`config.mk`:
```
export PLATFORM = asap7
export DESIGN_NAME = idli_mem_arb_m
export DESIGN_NICKNAME = d
export VERILOG_FILES = /design/src/rtl/idli_mem_arb_m.sv
export SDC_FILE = /design/constraint.sdc
export NUM_CORES = 1
export LEC_CHECK = 0
export BUFFER_PORTS_ARGS = -buffer_cell BUFx2_ASAP7_75t_R
export CORE_UTILIZATION = 45
export CORNER = WC
export CTS_CLUSTER_DIAMETER = 25
export DETAILED_ROUTE_END_ITERATION = 7
export MAX_ROUTING_LAYER = M5
export PLACE_DENSITY = 0.7
export SYNTH_ARGS = -nofsm -noshare
export SYNTH_HDL_FRONTEND = slang
export SYNTH_SLANG_ARGS = --single-unit
```
`constraint.sdc`:
```
# times in ps, capacitances in fF
create_clock -name i_arb_gck -period 759 [get_ports i_arb_gck]
set_input_delay 113.85 -clock i_arb_gck [delete_from_list [all_inputs] [get_ports i_arb_gck]]
set_output_delay 113.85 -clock i_arb_gck [all_outputs]
set_load 0.5 [all_outputs]
```
`src/rtl/idli_mem_arb_m.sv`:
```
// Nibble-serial arbiter/sequencer sharing the 4-bit memory port between
// instruction fetch and load/store; returns read nibbles LSB-first with a valid strobe.
module idli_mem_arb_m (
    input  logic        i_arb_gck,
    input  logic        i_arb_rst,
    input  logic        i_arb_if_req,
    input  logic [15:0] i_arb_if_addr,
    output logic        o_arb_if_gnt,
    output logic [3:0]  o_arb_if_data,
    output logic        o_arb_if_vld,
    input  logic        i_arb_ls_req,
    input  logic        i_arb_ls_wr,
    input  logic [15:0] i_arb_ls_addr,
    input  logic [15:0] i_arb_ls_wdata,
    output logic        o_arb_ls_gnt,
    output logic [3:0]  o_arb_ls_data,
    output logic        o_arb_ls_vld,
    output logic        o_arb_mem_cs,
    output logic        o_arb_mem_oe,
    output logic [3:0]  o_arb_mem_out,
    input  logic [3:0]  i_arb_mem_in
);

    // state  | meaning
    // IDLE   | port free, arbitrate and grant
    // CMD    | drive {3'b000, wr}
    // ADDR   | drive address nibbles, MS first
    // TA     | read turnaround, nobody drives
    // DATA   | write: drive wdata LS first; read: capture memory nibbles
    typedef enum logic [2:0] {
        ST_IDLE,
        ST_CMD,
        ST_ADDR,
        ST_TA,
        ST_DATA
    } state_t;

    state_t      state_q, state_d;
    logic [1:0]  cnt_q, cnt_d;
    logic [15:0] addr_q, addr_d;
    logic [15:0] wdata_q, wdata_d;
    logic        wr_q, wr_d;
    logic        owner_ls_q, owner_ls_d;
    logic        last_ls_q, last_ls_d;
    logic [3:0]  if_data_q, if_data_d;
    logic        if_vld_q, if_vld_d;
    logic [3:0]  ls_data_q, ls_data_d;
    logic        ls_vld_q, ls_vld_d;

    logic        if_gnt, ls_gnt;
    logic        cs, oe, rd_nib;
    logic [3:0]  out;
    logic [3:0]  addr_nib, wdata_nib;

    always_comb begin
        addr_nib = addr_q[15:12];
        case (cnt_q)
            2'd0: addr_nib = addr_q[15:12];
            2'd1: addr_nib = addr_q[11:8];
            2'd2: addr_nib = addr_q[7:4];
            2'd3: addr_nib = addr_q[3:0];
            default: addr_nib = addr_q[15:12];
        endcase
        wdata_nib = wdata_q[3:0];
        case (cnt_q)
            2'd0: wdata_nib = wdata_q[3:0];
            2'd1: wdata_nib = wdata_q[7:4];
            2'd2: wdata_nib = wdata_q[11:8];
            2'd3: wdata_nib = wdata_q[15:12];
            default: wdata_nib = wdata_q[3:0];
        endcase
    end

    always_comb begin
        state_d    = state_q;
        cnt_d      = cnt_q;
        addr_d     = addr_q;
        wdata_d    = wdata_q;
        wr_d       = wr_q;
        owner_ls_d = owner_ls_q;
        last_ls_d  = last_ls_q;
        if_gnt     = 1'b0;
        ls_gnt     = 1'b0;
        cs         = 1'b0;
        oe         = 1'b0;
        out        = 4'h0;
        rd_nib     = 1'b0;

        case (state_q)
            ST_IDLE: begin
                // On a tie the requester not served last wins.
                if (!i_arb_rst) begin
                    if_gnt = i_arb_if_req && (!i_arb_ls_req || last_ls_q);
                    ls_gnt = i_arb_ls_req && (!i_arb_if_req || !last_ls_q);
                end
                if (if_gnt || ls_gnt) begin
                    state_d    = ST_CMD;
                    cnt_d      = 2'd0;
                    owner_ls_d = ls_gnt;
                    last_ls_d  = ls_gnt;
                    addr_d     = ls_gnt ? i_arb_ls_addr : i_arb_if_addr;
                    wr_d       = ls_gnt && i_arb_ls_wr;
                    wdata_d    = i_arb_ls_wdata;
                end
            end
            ST_CMD: begin
                cs      = 1'b1;
                oe      = 1'b1;
                out     = {3'b000, wr_q};
                cnt_d   = 2'd0;
                state_d = ST_ADDR;
            end
            ST_ADDR: begin
                cs    = 1'b1;
                oe    = 1'b1;
                out   = addr_nib;
                cnt_d = cnt_q + 2'd1;
                if (cnt_q == 2'd3) begin
                    state_d = wr_q ? ST_DATA : ST_TA;
                end
            end
            ST_TA: begin
                cs      = 1'b1;
                cnt_d   = 2'd0;
                state_d = ST_DATA;
            end
            ST_DATA: begin
                cs    = 1'b1;
                oe    = wr_q;
                out   = wr_q ? wdata_nib : 4'h0;
                rd_nib = !wr_q;
                cnt_d = cnt_q + 2'd1;
                if (cnt_q == 2'd3) begin
                    state_d = ST_IDLE;
                end
            end
            default: begin
                state_d = ST_IDLE;
                cnt_d   = 2'd0;
            end
        endcase

        if_vld_d  = rd_nib && !owner_ls_q;
        ls_vld_d  = rd_nib && owner_ls_q;
        if_data_d = if_vld_d ? i_arb_mem_in : 4'h0;
        ls_data_d = ls_vld_d ? i_arb_mem_in : 4'h0;
    end

    always_ff @(posedge i_arb_gck) begin
        if (i_arb_rst) begin
            state_q    <= ST_IDLE;
            cnt_q      <= 2'd0;
            addr_q     <= 16'h0000;
            wdata_q    <= 16'h0000;
            wr_q       <= 1'b0;
            owner_ls_q <= 1'b0;
            last_ls_q  <= 1'b1;
            if_data_q  <= 4'h0;
            if_vld_q   <= 1'b0;
            ls_data_q  <= 4'h0;
            ls_vld_q   <= 1'b0;
        end else begin
            state_q    <= state_d;
            cnt_q      <= cnt_d;
            addr_q     <= addr_d;
            wdata_q    <= wdata_d;
            wr_q       <= wr_d;
            owner_ls_q <= owner_ls_d;
            last_ls_q  <= last_ls_d;
            if_data_q  <= if_data_d;
            if_vld_q   <= if_vld_d;
            ls_data_q  <= ls_data_d;
            ls_vld_q   <= ls_vld_d;
        end
    end

    assign o_arb_if_gnt  = if_gnt;
    assign o_arb_ls_gnt  = ls_gnt;
    assign o_arb_if_data = if_data_q;
    assign o_arb_if_vld  = if_vld_q;
    assign o_arb_ls_data = ls_data_q;
    assign o_arb_ls_vld  = ls_vld_q;
    assign o_arb_mem_cs  = cs;
    assign o_arb_mem_oe  = oe;
    assign o_arb_mem_out = out;

endmodule

```
==> out/summary.log <==
[status] run status finished, final reports clean
[clock_tree] clock tree from TritonCTS built
[cells_and_area] total area of multi-input combinational cells 20.8 um2
[sta] count of final setup violators 0
[floorplanning] starting density of the core 0.455
[routing] Avg WL per Cell 1.56 um
[routing] DRC violations left 0
[synth] Warnings, synthesis 1
[floorplanning] count of pins on the block boundary 75
[synth] area leader, netlist DFFHQNx1
[synth] gate count after technology mapping 322
[place] placed wire-length estimate 526 um
[clock_tree] number of buffers inserted by hold repair at cts 0
[grt] largest net degree at the start of global routing 67
[floorplanning] y dimension of the die 11.5 um
[cells_and_area] area overhead of the layout relative to synthesis 12.5%
[power] leakage power figure 564 nW
[floorplanning] Core Rows 35
[job] count of max-cap constraint violations 0
[routing] DRT antenna net count 0
[critical_path] critical path's slowest cell DFFHQNx1
[synth] number of storage elements in the synthesis netlist 50
[sta] worst-margin pin slew 231 ps
[synth] synthesized area 40.9 um2
[min_path] worst min path class in -> reg
[critical_path] Worst Setup End Kind output pin
[clock_tree] latest clock arrival within the worst-skew pair 88 ps
[clock_tree] CTS root buffer BUFx2
[critical_path] Critical Path Fanout Max 12
[cells_and_area] Net count, final 418
[floorplanning] core area 89.8 um2
[power] power per cell area 4850 nW/um2
[cells_and_area] layout cell share with drive strength beyond 1 0.497
[critical_path] required time at the worst-slack endpoint 645 ps
[sta] Max Clock Skew 12.3 ps
[clock_tree] clock-pin slew of the registers on the worst-case setup and hold paths 77 ps
[clock_tree] Max Root-Sink Buffers 2
[synth] biggest area contributors in the synthesized netlist DFFHQNx1 (36%), AND2x2 (9.4%), OA31x2 (8.6%)
[critical_path] max incr delay on CP 146 ps
[critical_path] critical path type reg -> out
[place] routability congestion estimate 0.563
[power] sequential fraction of design power 0.438
[floorplanning] die extent in x 11.5 um
[critical_path] CP Cell Sequence INVx1, OA211x2, AO21x1, AO32x1, BUFx2
[grt] vias in the first global route 2,609
[synth] top cell type's share of synthesized area 0.357
[sta] Total Negative Setup Slacks 0 ps
[synth] sequential-to-total area share from yosys stat 0.357
[synth] leading cell type by number of instances after synthesis DFFHQNx1
[synth] Post-Synthesis Net Count 379
[clock_tree] Resized Gates After CTS 0
[routing] number of vias per cell after detailed routing 6.10
[synth] top flip-flop cell by instance count after synthesis DFFHQNx1
[sta] headroom to the max-slew limit 0.278
[critical_path] type of element launching the critical path flop
[sta] post-route minimum period 616 ps
[cells_and_area] Filler cells 486
[grt] global-route wire length before repair 1130 um
[cells_and_area] antenna diode count 0
[routing] routed wire length 676 um
[floorplanning] die outline area 133 um2
[synth] Avg Inst Size Synth 0.127 um2
[sta] Max Clock Freq 1620 MHz
[cells_and_area] filler-free cell count of the finished design 432
[sta] number of slew-limit violations in the final report 0
[routing] router iterations before antenna repair 4
[sta] RSZ-0062 raised after global routing false
[power] worst-case vdd ir drop 1.31 mV
[place] number of placed instances, taps included 424
[clock_tree] number of clock sinks 50
[clock_tree] CTS Buf Count 5
[sta] Period Utilization, post-route 0.812
[routing] number of DRC markers after the initial detailed-route iteration 74
[power] switching fraction of total power 0.307
[synth] proportion of synthesized flip-flops having asynchronous set or reset 0
[power] power spent charging and discharging nets 0.0685 mW
[critical_path] Bufs and invs on worst path 2
[cells_and_area] FF/Latch Area 14.6 um2
[clock_tree] total number of H-tree levels 2
[critical_path] crit path DAT 502 ps
[synth] most used standard cells in the synthesized netlist DFFHQNx1 (50), AND2x2 (44), INVx1 (37)
[power] internal cell power 0.154 mW
[routing] vias after detailed routing 2,637
[grt] overall overflow remaining after global route 0
[clock_tree] buffer count from post-CTS setup fixing 0
[critical_path] family with the most delay on the worst path compound AO/OA/AOI/OAI gates
[sta] count of endpoints failing hold in the final timing report 0
[place] number of buffers added on ports 74
[power] clock power share 0.209
[synth] number of library cell types mapped by synthesis 26
[power] Comb power frac 0.353
[grt] all-layer global routing usage 0.0824
-- cell type report --
type                       instances  share of cell area
multi-input combinational        191               0.453
sequential                        50               0.317
timing repair buffer              76               0.121
tap                               70              0.0444
inverter                          37              0.0352
clock buffer                       7              0.0269
clock inverter                     1             0.00158
-- worst paths after layout --
kind,from,end,slack [ps],cells past startpoint
worst min-delay path,i_arb_mem_in[2],o_arb_ls_data[2],42,2
worst max-delay path,cnt_q[0],o_arb_mem_out[1],143,5
worst min register to register,owner_ls_q,o_arb_if_vld,103,1
worst max register to register,state_q[2],wdata_q[8],279,5
-- metal layers --
metal  wire, um  global-route usage  vias to the layer above
M1            -                   -                     1131
M2          272               0.134                     1348
M3          323               0.128                      118
M4           43              0.0215                       40
M5           35              0.0245                        0
M6            0                   -                        0
M7            0                   -                        -
-- layout by cell type, fill, tap and decap left out --
cell type  netlist  final
BUFx2           22     80
DFFHQNx1        50     49
AND2x2          44     44
INVx1           37     37
OA211x2         27     27
NAND2x1         25     25
AO21x1          19     19
AOI21x1         18     18
OA31x2          16     16
NOR2x1          12     12
AND3x1           6      6
AO32x1           5      5
AND4x1           4      4
OA21x2           3      3
OR4x1            3      3
OR3x1            2      2
BUFx24           0      2
NAND2x2          1      1
AO221x1          1      1
XNOR2x2          1      1
XOR2x2           1      1
OAI21x1          1      1
AO211x2          1      1
OR2x2            1      1
INVx3            0      1
DFFHQNx2         0      1
BUFx5            0      1
-- per-stage QoR --
stage	instance area [um2]	hold slack (ps)	utilization	power (mW)	setup slack (ps)
detailed placement	44.7	103	0.498	0.179	219
CTS	46.0	42.1	0.512	0.224	143
global placement	44.7	101	0.498	0.178	219
floorplan	40.9	106	-	0.177	320
finish	46.0	42.4	0.512	0.223	143
global route	46.0	37.2	0.512	0.231	122
-- sequential cells by signal, summed over array words and instances, names as in the netlist --
register / count
owner_ls_q: 1
addr_q: 16
last_ls_q: 1
wr_q: 1
o_arb_if_vld: 1
wdata_q: 16
o_arb_ls_vld: 1
state_q: 3
o_arb_if_data: 4
o_arb_ls_data: 4
cnt_q: 2
-- cell families after synthesis --
group / after synthesis / share of synthesized area
and+or+nand+nor: 98 / 0.214
DFF: 50 / 0.357
buffers and inverters: 81 / 0.134
AOI/OAI and AO/OA: 91 / 0.288
xor gates and xnor gates: 2 / 0.00784
-- power by group through the flow --
stage / combinational [mW] / sequential (mW) / clock [mW]
finish: 0.0788 / 0.0977 / 0.0467
global route: 0.0835 / 0.0987 / 0.0485
CTS: 0.0790 / 0.0977 / 0.0468
detailed placement: 0.0787 / 0.100 / 0
global placement: 0.0781 / 0.100 / 0
floorplan: 0.0811 / 0.0954 / 0
Power figures use the tool's default switching activity.
